File: config.mk
export PLATFORM = ihp-sg13g2
export DESIGN_NAME = add_tc_pipe
export DESIGN_NICKNAME = d
export VERILOG_FILES = /design/src/rtl/add_tc_pipe.sv
export SDC_FILE = /design/constraint.sdc
export NUM_CORES = 1
export LEC_CHECK = 0
export BUFFER_PORTS_ARGS = -buffer_cell sg13g2_buf_1
export CORE_UTILIZATION = 52
export DETAILED_ROUTE_END_ITERATION = 10
export PLACE_DENSITY = 0.89
export SLEW_MARGIN = 20
export SYNTH_ARGS = -nofsm -noshare
export SYNTH_HDL_FRONTEND = slang
export SYNTH_SLANG_ARGS = --single-unit
File: constraint.sdc
create_clock -name clk -period 0.9 [get_ports clk]
set_clock_uncertainty 0.05 [all_clocks]
set_input_delay 0.09 -clock clk [delete_from_list [all_inputs] [get_ports clk]]
set_output_delay 0.09 -clock clk [all_outputs]
set_load 0.02 [all_outputs]
File: src/rtl/add_tc_pipe.sv
// add_tc_pipe: pipelined two's-complement adder/subtractor.
// One SEG_W-bit carry-lookahead segment is resolved per stage; the segment
// carry, the not-yet-consumed operand bits and the finished low sum bits are
// registered between stages. The result is WIDTH+1 bits and always exact.
// Optional macro ADD_TC_PIPE_OVF_EN adds a registered 'ovf' output that flags
// a result not representable in WIDTH bits.
// WIDTH must be a non-zero multiple of SEG_W.
module add_tc_pipe #(
   parameter int WIDTH = 16,
   parameter int SEG_W = 4
) (
   input  logic             clk,
   input  logic             rst_n,
   input  logic             in_valid,
   output logic             in_ready,
   input  logic [WIDTH-1:0] a,
   input  logic [WIDTH-1:0] b,
   input  logic             sub,
   output logic             out_valid,
   input  logic             out_ready,
   output logic [WIDTH:0]   sum
`ifdef ADD_TC_PIPE_OVF_EN
   ,
   output logic             ovf
`endif
);

   localparam int NUM_SEG = WIDTH / SEG_W;

   // Single global enable: the whole pipe moves together or holds together,
   // so bubbles are never collapsed and a stalled output stays stable.
   logic adv;
   assign adv      = ~out_valid | out_ready;
   assign in_ready = adv;

   // Segment adder: every internal carry is formed directly from the
   // generate/propagate terms of the lower bits and the segment carry-in.
   function automatic logic [SEG_W:0] cla_seg(input logic [SEG_W-1:0] x,
                                              input logic [SEG_W-1:0] y,
                                              input logic             ci);
      logic [SEG_W-1:0] g, p, s;
      logic [SEG_W:0]   c;
      logic             t, pp;
      g    = x & y;
      p    = x ^ y;
      c    = '0;
      c[0] = ci;
      for (int i = 0; i < SEG_W; i++) begin
         t  = g[i];
         pp = p[i];
         for (int j = i - 1; j >= 0; j--) begin
            t  = t | (pp & g[j]);
            pp = pp & p[j];
         end
         c[i+1] = t | (pp & ci);
      end
      s = p ^ c[SEG_W-1:0];
      return {c[SEG_W], s};
   endfunction

   for (genvar k = 0; k < NUM_SEG; k++) begin : g_stg
      localparam int LO  = k * SEG_W;   // lowest bit resolved in this stage
      localparam int REM = WIDTH - LO;  // operand bits still to be consumed

      logic [REM-1:0]        a_in, b_in;
      logic                  c_in, v_in;
      logic [SEG_W:0]        seg;
      logic [LO+SEG_W-1:0]   s_d, s_q;
      logic                  v_q;

      if (k == 0) begin : g_head
         // Gate operands with in_valid so X on idle inputs never enters the pipe.
         assign a_in = in_valid ? a : '0;
         assign b_in = in_valid ? (sub ? ~b : b) : '0;
         assign c_in = in_valid & sub;
         assign v_in = in_valid;
         assign s_d  = seg[SEG_W-1:0];
      end else begin : g_body
         assign a_in = g_stg[k-1].g_fwd.a_q;
         assign b_in = g_stg[k-1].g_fwd.b_q;
         assign c_in = g_stg[k-1].g_fwd.c_q;
         assign v_in = g_stg[k-1].v_q;
         assign s_d  = {seg[SEG_W-1:0], g_stg[k-1].s_q};
      end

      assign seg = cla_seg(a_in[SEG_W-1:0], b_in[SEG_W-1:0], c_in);

      // Stage valid bit and the sum bits finished so far.
      always_ff @(posedge clk or negedge rst_n) begin
         if (!rst_n) begin
            v_q <= 1'b0;
            s_q <= '0;
         end else if (adv) begin
            v_q <= v_in;
            s_q <= s_d;
         end
      end

      if (k < NUM_SEG - 1) begin : g_fwd
         logic [REM-SEG_W-1:0] a_q, b_q;
         logic                 c_q;

         // Forward the unconsumed operand bits and the segment carry.
         always_ff @(posedge clk or negedge rst_n) begin
            if (!rst_n) begin
               a_q <= '0;
               b_q <= '0;
               c_q <= 1'b0;
            end else if (adv) begin
               a_q <= a_in[REM-1:SEG_W];
               b_q <= b_in[REM-1:SEG_W];
               c_q <= seg[SEG_W];
            end
         end
      end else begin : g_tail
         logic msb_d, msb_q;

         // True sign extension of the top bit, not OR of carry and sign.
         assign msb_d = a_in[REM-1] ^ b_in[REM-1] ^ seg[SEG_W];

         // Result sign bit, aligned with the rest of the sum.
         always_ff @(posedge clk or negedge rst_n) begin
            if (!rst_n)   msb_q <= 1'b0;
            else if (adv) msb_q <= msb_d;
         end

`ifdef ADD_TC_PIPE_OVF_EN
         logic ovf_q;

         // Result does not fit in WIDTH bits when the two top bits differ.
         always_ff @(posedge clk or negedge rst_n) begin
            if (!rst_n)   ovf_q <= 1'b0;
            else if (adv) ovf_q <= msb_d ^ s_d[WIDTH-1];
         end
`endif
      end
   end

   assign out_valid = g_stg[NUM_SEG-1].v_q;
   assign sum       = {g_stg[NUM_SEG-1].g_tail.msb_q, g_stg[NUM_SEG-1].s_q};
`ifdef ADD_TC_PIPE_OVF_EN
   assign ovf       = g_stg[NUM_SEG-1].g_tail.ovf_q;
`endif

endmodule

-- Word level (Yosys, flattened, before mapping)
Index checks and enable logic that the tools add are counted.
- output and inout port bits: 19
- bits in registers: 96
- memories: 0
- latch bits: 0
- input port bits: 37
- bits in writable memories: 0
- bits in read-only memories: 0
- muxes and demuxes: 3
- div/mod/pow operators: 0
- bitwise logic cells: 122
- reductions and logical operators: 0
- eq/ne operators: 0
- multiply operators: 0
- shift-type cells: 0
- magnitude comparators: 0
- add/subtract/negate cells: 0
- operator list (kind ; number):
    $and A1 B1 Y1 ; 65
    $mux W16 ; 3
    $or A1 B1 Y1 ; 41
    $xor A4 B4 Y4 ; 8
    $and A4 B4 Y4 ; 4
    $not A16 Y16 ; 1
    $xor A1 B1 Y1 ; 2
    $not A1 Y1 ; 1

-- Longest topological paths before layout
Gate-level depths: netlist of run 1.
- depth after elaboration: 9
- gate-level depth with buffers: 8
- depth with buffers taken out: 7

-- Least setup slack after synthesis of run 1
Ideal clock, no wire load.
- kind: register to register
- start: reg g_stg[3].v_q (netlist: out_valid)
- end: reg g_stg[0].g_fwd.a_q[10]
- path buffers: 3
- stages on the path, launching flop included: 7
- path slack: -0.112 ns
- arrival time: 0.833 ns
- path through: dfrbpq_1 nor2b_1 buf_2 inv_2 buf_2 buf_2 o21ai_1
- word-level cells in the longest chain between the ends: 2
- ends and longest elaborated chain (what ; RTL line ; RTL):
    from (decl) ; 69 ; logic v_q;
    from (signal assigned) ; 94 ; v_q <= v_in;
    $not A1 Y1 ; 33 ; assign adv = ~out_valid | out_ready;
    $or A1 B1 Y1 ; 33 ;
    net in_ready ; 15 ; output logic in_ready,
    to (signal assigned) ; 110 ; a_q <= a_in[REM-1:SEG_W];
    to (decl) ; 100 ; logic [REM-SEG_W-1:0] a_q, b_q;
The timed path passes the listed nets, and every way through them passes these cells.
A chain may end at the register's enable or synchronous reset.

-- Final worst setup path of run 1
- start: reg g_stg[3].v_q (netlist: out_valid)
- end: reg g_stg[1].g_fwd.c_q
- word-level cells in the longest chain between the ends: 2
- ends and longest elaborated chain (what ; RTL line ; RTL):
    $not A1 Y1 ; 33 ;
    $or A1 B1 Y1 ; 33 ;
    to (signal assigned) ; 112 ; c_q <= seg[SEG_W];
    to (decl) ; 101 ; logic c_q;
Every way passes these cells.

==> metrics.txt, run 1 <==
setup TNS -11.30 ns; post-route setup slack -0.230 ns; CP Capture Point g_stg[1].g_fwd.c_q; FF+latch count, synth 96; final worst path period share 126%; nets@finish 635; DRT antenna net count 0; clock share of power 16.7%; Hold WC Path Type in -> reg; vias in the first global route 3718; I/O pins 56; DR WL/cell 29.4 µm; Synthesis Warnings 1; worst hold slack 0.0665 ns; Total Wirelength 17.9 mm; measured slew at the worst slew-check pin 0.200 ns; FF-to-FF path depth 9; Post-synth top flop dfrbpq_1; core box area 14900 µm²; Num CTS Buffers 17; Ant. Diodes 0; routed wl Metal3 6.54 mm; Critical Path Max Stage Delay 0.19 ns; Final setup viols 95; GRT overflow 0; drt pass-1 iters 5; post-synthesis sequential area ratio 59.3%; die span in y 158 µm; initial antenna violation count 0; fillers 569; TritonCTS clock tree built; FF-to-FF End g_stg[1].g_fwd.c_q; Synth top area share 59.3%; combinational power share 28.4%; pwr dens 1480 nW/µm²; Starting Density 53.3%; Port-buffer cells 55; Power Internal 11.8 mW; first-pass GRT wire length 26.2 mm; critical path startpoint category flop; RSZ-0062 raised after global routing true; via count 3931; required time worst endpoint 1.07 ns; hold path startpoint b[0]; Worst-path clk slew 0.04 ns; Routability Congestion 0.515; Setup crit end kind flop; tap cells 0; Critical path origin out_valid; CTS root buffer buf_4; Synth Cell Area 7930 µm²; worst r2r src out_valid; maximum VDD drop 20.5 mV; time the worst path needs with I/O delays and setup 1.13 ns; Metal2 wire length 10.0 mm; critical path class reg -> reg; CP cell instances nor2b_2 > inv_4 > buf_16 > buf_1 > buf_8 > buf_16 > buf_8 > o21ai_1 > o21ai_1; die area 25100 µm²; Syn Area/Cell 19.8 µm²; CTS Sinks 96; cell taking the most area after synthesis dfrbpq_1; post-synthesis instance total 401; max-cap violation count 0; sequential cell fraction of total power 54.9%; Netlist cell types 23; WL Metal4 1.35 mm; Global Route Usage Sum 9.16%; HPWL Detailed 10.6 mm; Via density 6.45; Hold Violations, Final 0; H-Tree Depth 4; status finished, violations left; Sw Share 24.8%; Max-slew headroom 92.0%; most frequent cell after synthesis dfrbpq_1; crit path DAT 1.30 ns; drt initial violations 323; Die X 158 µm; worst-path maximum fanout 7; row cnt 32; FMAX 0.885 GHz; Sw Pwr 3.89 mW; syn_nets 438; Synth-to-Final Area Change 33.7%; Clock Tree Buf Depth 2; Slew Limit Fails 0; Critical-path top delay cell dfrbpq_2; max-fanout violation count 1; share of cells above drive strength 1 14.6%; r2r setup slk -0.23 ns; leading cell types by count after synthesis dfrbpq_1, o21ai_1, nand2_1, mux2_1, xnor2_1; DRC Markers 0; Area contributors post-synth dfrbpq_1, mux2_1, o21ai_1; largest net degree at the start of global routing 17; clock latency on the worst-skew pair 0.35 ns; failing checks max-fanout violations, negative setup slack; Leak 370 nW
## sequential cells by signal (all words and copies together) (netlist names)
name	cells
g_stg.g_fwd.b_q	24
out_valid	1
g_stg.s_q	40
g_stg.v_q	3
g_stg.g_tail.msb_q	1
g_stg.g_fwd.a_q	24
g_stg.g_fwd.c_q	3
## layout by cell type, fill, tap and decap left out, drive strengths merged
cell           n
a22oi          6
buf          203
mux2          38
nor2          14
a21oi          6
nand2         45
a21o           7
and2           5
nor2b          3
xor2           9
xnor2         36
nand2b         3
inv           20
nand3         17
or2            3
dlygate4sd3   26
o21ai         64
a221oi         4
dfrbpq        96
nor3           4
## critical path, delay by kind of cell, from the launching register on
| family | cells | cell delay (ns) |
|---|---|---|
| AOI/OAI and AO/OA | 2 | 0.15 |
| buffers and inverters | 6 | 0.46 |
| DFF | 1 | 0.19 |
| and+or+nand+nor | 1 | 0.14 |
## logic make-up after synthesis
| group | after synthesis | synth area share, % |
|---|---|---|
| AOI/OAI and AO/OA | 87 | 10.7 |
| xor gates and xnor gates | 45 | 8.24 |
| buffers and inverters | 41 | 3.59 |
| DFF | 96 | 59.3 |
| muxes | 38 | 8.72 |
| and+or+nand+nor | 94 | 9.41 |
## power groups by stage
stage               Combinational (mW)  Sequential (mW)  Clock (mW)
global placement                  3.37             8.50           0
floorplan                         2.09             8.60           0
global route                      4.79             8.71        2.84
detailed placement                3.52             8.56           0
CTS                               4.00             8.52        2.62
finish                            4.46             8.61        2.62
## routing by layer
metal | up-vias | track usage (%) | part of all wire (%)
Metal1 | 1853 | - | -
Metal2 | 1830 | 26.0 | 56
Metal3 | 245 | 12.1 | 37
Metal4 | 3 | 0.358 | 7.5
Metal5 | - | 0 | 0.033
## timing repair
item | 4_1_cts | 5_1_grt
pin swaps | 21 | 23
resized for setup | 29 | 26
setup buffers | 14 | 5
hold buffers | 26 | 0
endpoints found under the setup margin | 97 | 98
hold endpoints to repair | 27 | 0
## cell type report
| class | instances | area [µm²] | area share (%) |
|---|---|---|---|
| Sequential cell | 96 | 4720 | 44.5 |
| Clock buffer | 30 | 486 | 4.59 |
| Inverter | 20 | 114 | 1.08 |
| Multi-Input combinational cell | 264 | 2980 | 28.1 |
| Timing Repair Buffer | 199 | 2300 | 21.7 |
## worst min path at each step
stage | to | slack (ns) | cells after the start
global route | g_stg[0].s_q[0] | 0.07 | 5
floorplan | g_stg[0].g_fwd.a_q[0] | 0.14 | 0
finish | g_stg[0].s_q[0] | 0.07 | 5
CTS | g_stg[0].s_q[0] | 0.06 | 5
global placement | g_stg[0].g_fwd.a_q[7] | 0.20 | 3
detailed placement | g_stg[0].g_fwd.a_q[7] | 0.21 | 3
## through the flow
| step | instance area [µm²] | power, mW | instances | utilization, % | setup WS [ns] |
|---|---|---|---|---|---|
| final | 10600 | 15.7 | 609 | 71.3 | -0.230 |
| after global routing | 10600 | 16.3 | 609 | 71.3 | -0.281 |
| after CTS | 10400 | 15.1 | 608 | 70.2 | -0.187 |
| after detailed placement | 9200 | 12.1 | 540 | 61.9 | -0.143 |
| after global placement | 9200 | 11.9 | 540 | 61.9 | -0.110 |
| after floorplan | 7990 | 10.7 | 401 | - | -0.0746 |
Note: power is estimated with default switching activity, not from simulation.
==> run 2: changes to the inputs <==
- ABC_AREA: default -> 1
- CORE_MARGIN: default -> 24
==> run 2 against run 1 <==
Total power increased by 11%. Worst hold slack gained 0.0068 ns. Critical endpoint is now g_stg[3].s_q[15]. Via count increased by 5.1%. Fmax shrank 9.6%. Combinational power rose by 34%. Worst setup slack got worse by 0.12 ns. Non-clock buffer count shrank 5. Largest power group unchanged. The run still ends with max-fanout violations, negative setup slack unresolved. Synthesized cell count is 5.7% higher.
==> metrics.txt, run 2 <==
sequential cell fraction of total power 50.4%; maximum VDD drop 23.8 mV; syn_nets 461; xor-xnor portion of the synthesized cell area 7.80%; Syn Area/Cell 18.4 µm²; time the worst path needs with I/O delays and setup 1.25 ns; Via density 6.57; WHS Endpoint g_stg[0].g_fwd.c_q; crit path DAT 1.42 ns; worst-path maximum fanout 2; setup TNS -16.76 ns; critical path class reg -> reg; Placed Cells 555; worst hold slack 0.0732 ns; pwr dens 1520 nW/µm²; RSZ-0062 raised after global routing true; drt pass-1 iters 5; Biggest register g_stg.s_q; Clock Tree Buf Depth 2; via count 4133; post-route setup slack -0.350 ns; mux contribution to synthesized area 5.11%; hold path startpoint a[3]; clock latency on the worst-skew pair 0.35 ns; Leak 323 nW; row cnt 31; critical path startpoint category flop; Sw Share 27.0%; area occupied by multi-input gates 2930 µm²; cell taking the most area after synthesis dfrbpq_1; status finished, violations left; Synth top area share 60.2%; Slew Limit Fails 0; nets@finish 653; Max-slew headroom 89.8%; Hold WC Path Type in -> reg; vias in the first global route 3687; GRT overflow 0; largest family of logic cells by synthesized area simple AND/OR/NAND/NOR gates; post-synthesis sequential area ratio 60.2%; share of cells above drive strength 1 26.4%; Setup crit end kind flop; required time worst endpoint 1.07 ns; largest net degree at the start of global routing 17; sequential cell area 4710 µm²; first-pass GRT wire length 25.9 mm; Final setup viols 95; I/O pins 56; Port-buffer cells 55; CTS Sinks 96; Setup WS pre-CTS -0.252 ns; H-Tree Depth 4; Die X 171 µm; simple-gate share of the synthesized area 11.1%; Hold Violations, Final 0; worst r2r src g_stg[2].g_fwd.b_q[0]; clock share of power 15.5%; final worst path period share 139%; Synth-to-Final Area Change 47.4%; HPWL Detailed 10.3 mm; Num CTS Buffers 17; most frequent cells in the layout buf_1, dfrbpq_1, nand2_2; Netlist cell types 23; drt initial violations 390; tap cells 0; r2r setup slk -0.35 ns; Routability Congestion 0.505; failing checks max-fanout violations, negative setup slack; Sw Pwr 4.71 mW; Power Internal 12.8 mW; TritonCTS clock tree built; initial antenna violation count 0; die area 29100 µm²; Worst-path clk slew 0.04 ns; fillers 421; most frequent cell after synthesis dfrbpq_1; max-cap violation count 0; Starting Density 54.5%; post-synthesis compound-gate area fraction 10.0%; max reg flops 40; DRT antenna net count 0; Synthesis Warnings 1; Post-synth top flop dfrbpq_1; Area contributors post-synth dfrbpq_1, nand2_1, o21ai_1; FF-to-FF path depth 9; DR WL/cell 34.2 µm; final cell count without fillers 629; leading cell types by count after synthesis dfrbpq_1, nand2_1, o21ai_1, inv_1, a21oi_1; Global Route Usage Sum 7.96%; FF+latch count, synth 96; core box area 14300 µm²; DRC Markers 0; commonest non-fill, non-tap cell in the layout buf_1; post-synthesis instance total 424; Synth Cell Area 7810 µm²; FF-to-FF End g_stg[3].s_q[15]; measured slew at the worst slew-check pin 0.255 ns; WHS Path Cells 5; Ant. Diodes 0; biggest regs g_stg.s_q (40), g_stg.g_fwd.a_q (24), g_stg.g_fwd.b_q (24); die span in y 171 µm; CTS root buffer buf_4; max-fanout violation count 1; combinational power share 34.1%; Total Wirelength 21.5 mm; FMAX 0.800 GHz; final core utilization 80.3%
-- run 2: cell types whose count changed after synthesis, sizes merged, moves of 15 or more --
cell   delta
a21oi    +24
inv      +24
mux2     -16
nand2    +31
xnor2    -18
xor2     +15
-- run 2: worst max path at each step --
stage	slack [ns]	start	endpoint
after floorplan	-0.11	g_stg[2].g_fwd.a_q[0]	g_stg[3].s_q[15]
after global placement	-0.14	sub	g_stg[0].s_q[3]
after detailed placement	-0.25	sub	g_stg[0].g_fwd.c_q
after CTS	-0.23	out_valid	in_ready
after global routing	-0.43	g_stg[2].g_fwd.b_q[0]	g_stg[3].s_q[15]
final	-0.35	g_stg[2].g_fwd.b_q[0]	g_stg[3].s_q[15]
-- run 2: logic make-up (layout without fill, tap and decap cells) --
family,Yosys count,count (layout)
mux,22,22
simple gates,114,114
flops,96,96
xor+xnor,42,42
compound gates,85,85
buf+inv,65,270
-- run 2: what timing repair did --
item | in CTS | in global routing
pin swaps | 2 | 20
gates cloned | 0 | 0
resized for setup | 33 | 151
setup buffers | 8 | 16
hold buffers | 24 | 0
endpoints found under the hold margin | 24 | 0
setup endpoints to repair | 84 | 97
-- run 2: cell type report --
cell class | instances | area share, %
clock buffers | 32 | 4.35
inverters | 44 | 2.19
multi-input cells | 263 | 25.4
flip-flops and latches | 96 | 40.9
repair buffers | 194 | 27.1
-- run 2: power by group through the flow --
| stage | Combinational, mW | Sequential, mW | Clock (mW) |
|---|---|---|---|
| after global routing | 6.31 | 8.92 | 2.90 |
| after floorplan | 2.04 | 8.72 | 0 |
| final | 5.96 | 8.81 | 2.71 |
| after CTS | 4.06 | 8.62 | 2.60 |
| after global placement | 3.40 | 8.60 | 0 |
| after detailed placement | 3.58 | 8.66 | 0 |
-- run 2: critical path: stages, from the launching register on --
cell	delay, ns
dfrbpq_1	0.20
xor2_1	0.14
nand2_1	0.10
o21ai_1	0.07
nand2_1	0.08
o21ai_1	0.07
nand2_1	0.13
nand3_1	0.09
nor2b_1	0.11
a21oi_1	0.07
-- run 2: per-layer routing --
layer | global-route usage [%] | wire length, µm | vias up | share of wire (%)
Metal5 | 0 | 26 | - | 0.12
Metal4 | 0.917 | 2340 | 4 | 11
Metal3 | 10.4 | 7950 | 307 | 37
Metal2 | 21.9 | 11200 | 1986 | 52
Metal1 | - | - | 1836 | -
-- run 2: metrics by stage --
step,total power [mW],instance area (µm²)
6_report,17.5,11500
5_1_grt,18.1,11500
4_1_cts,15.3,10100
3_5_place_dp,12.2,8970
3_3_place_gp,12.0,8960
2_1_floorplan,10.8,7860
==> run 3: changes to the inputs <==
- GPL_TIMING_DRIVEN: default -> 0
==> run 3 against run 2 <==
The flow still finishes with violations (max-fanout violations, negative setup slack). Largest cell class unchanged. Critical endpoint is now g_stg[1].g_fwd.c_q. Total power grew 4.3%. Die area stayed put. Register-to-register slack lost 0.03 ns. Wire length rose by 13%. Critical path depth increased by 1.
==> metrics.txt, run 3 (same netlist as run 2, synthesis figures left out) <==
status finished, violations left; failing checks max-fanout violations, negative setup slack; tap cells 0; measured slew at the worst slew-check pin 0.285 ns; critical path startpoint category flop; r2r setup slk -0.38 ns; drt initial violations 484; FMAX 0.781 GHz; commonest non-fill, non-tap cell in the layout buf_1; maximum VDD drop 32.4 mV; final cell count without fillers 624; DR WL/cell 39.0 µm; largest net degree at the start of global routing 17; most frequent cells in the layout buf_1, dfrbpq_1, o21ai_1; crit path DAT 1.43 ns; core box area 14300 µm²; H-Tree Depth 4; Clock Tree Buf Depth 2; vias in the first global route 4007; Critical Path Max Stage Delay 0.21 ns; Port-buffer cells 53; max reg flops 40; TritonCTS clock tree built; final worst path period share 142%; share of cells above drive strength 1 24.5%; Max-slew headroom 88.6%; CP cell instances xor2_1 > nand2_1 > o21ai_1 > nand2_1 > o21ai_1 > nand2_1 > nand2_2 > buf_1 > nand2_1 > a22oi_1; Synth-to-Final Area Change 50.2%; I/O pins 56; CTS root buffer buf_4; die span in y 171 µm; Critical-path top delay cell dfrbpq_2; pwr dens 1550 nW/µm²; Starting Density 54.5%; Global Route Usage Sum 9.91%; Biggest register g_stg.s_q; Leak 316 nW; Worst-path clk slew 0.04 ns; required time worst endpoint 1.05 ns; Crit path top cell by count nand2_1; HPWL Detailed 11.4 mm; die area 29100 µm²; GRT overflow 0; nets@finish 648; Via density 6.95; clock latency on the worst-skew pair 0.35 ns; Die X 171 µm; biggest regs g_stg.s_q (40), g_stg.g_fwd.a_q (24), g_stg.g_fwd.b_q (24); Num CTS Buffers 17; Placed Cells 514; Setup crit end kind flop; via count 4339; post-route setup slack -0.381 ns; Ant. Diodes 0; time the worst path needs with I/O delays and setup 1.28 ns; Final setup viols 98; CTS Sinks 96; worst hold slack 0.0510 ns; DRT antenna net count 0; Routability Congestion 0.507; Hold WC Path Type in -> reg; Total Wirelength 24.3 mm; max-cap violation count 0; DRC Markers 0; max-fanout violation count 1; PnR Total Power 18.2 mW; worst-path maximum fanout 2; Hold Violations, Final 0; first-pass GRT wire length 31.3 mm; Slew Limit Fails 0; initial antenna violation count 0; row cnt 31; drt pass-1 iters 5; RSZ-0062 raised after global routing true; critical path class reg -> reg
## run 3: worst max-delay path: cells and delay by family, from the launching register on
| kind | cells | cell delay [ns] |
|---|---|---|
| xor gates and xnor gates | 1 | 0.15 |
| and+or+nand+nor | 5 | 0.40 |
| DFF | 1 | 0.21 |
| buffers and inverters | 1 | 0.07 |
| AOI/OAI and AO/OA | 3 | 0.26 |
## run 3: final timing paths
path / start / endpoint / cells after the start
max in group asynchronous: rst_n / g_stg[2].s_q[1] / 4
hold / removal: sub / g_stg[0].g_fwd.b_q[4] / 5
hold reg to reg: g_stg[0].g_fwd.b_q[3] / g_stg[0].g_fwd.b_q[3] / 2
setup reg to reg: g_stg[0].g_fwd.b_q[0] / g_stg[1].g_fwd.c_q / 10
min in group asynchronous: rst_n / out_valid / 3
setup / recovery: g_stg[0].g_fwd.b_q[0] / g_stg[1].g_fwd.c_q / 10
## run 3: layer usage
metal	part of all wire (%)	wire [µm]	GRT usage, %
Metal2	49	12000	26.8
Metal3	37	9090	13.5
Metal4	13	3150	0.964
Metal5	0.35	85	0
## run 3: timing repair
action	CTS	global route
endpoints found under the hold margin	25	3
gates resized for setup	131	99
gates cloned	0	0
endpoints found under the setup margin	97	98
setup buffers	44	25
pin swaps	12	28
hold buffers	25	1
## run 3: report_power, final
part,switching (mW),internal (mW)
logic,3.09,3.52
registers,0.852,8.05
clock network,1.20,1.53
## run 3: area by class of cell
class	instances	area, µm²
Multi-Input combinational cell	263	2900
Fill cell	407	2610
Inverter	44	245
Clock buffer	32	501
Sequential cell	96	4720
Timing Repair Buffer	173	2810
Buffer	16	561
## run 3: metrics by stage
stage / TNS (ns) / cell area, µm² / util (%) / setup slack (ns)
after floorplan: -2.51 / 7860 / - / -0.111
after global placement: -160.87 / 8250 / 57.5 / -1.61
final: -23.18 / 11700 / 81.8 / -0.381
after detailed placement: -32.12 / 8510 / 59.4 / -0.495
after CTS: -16.20 / 10900 / 76.2 / -0.262
after global routing: -28.06 / 11700 / 81.8 / -0.461
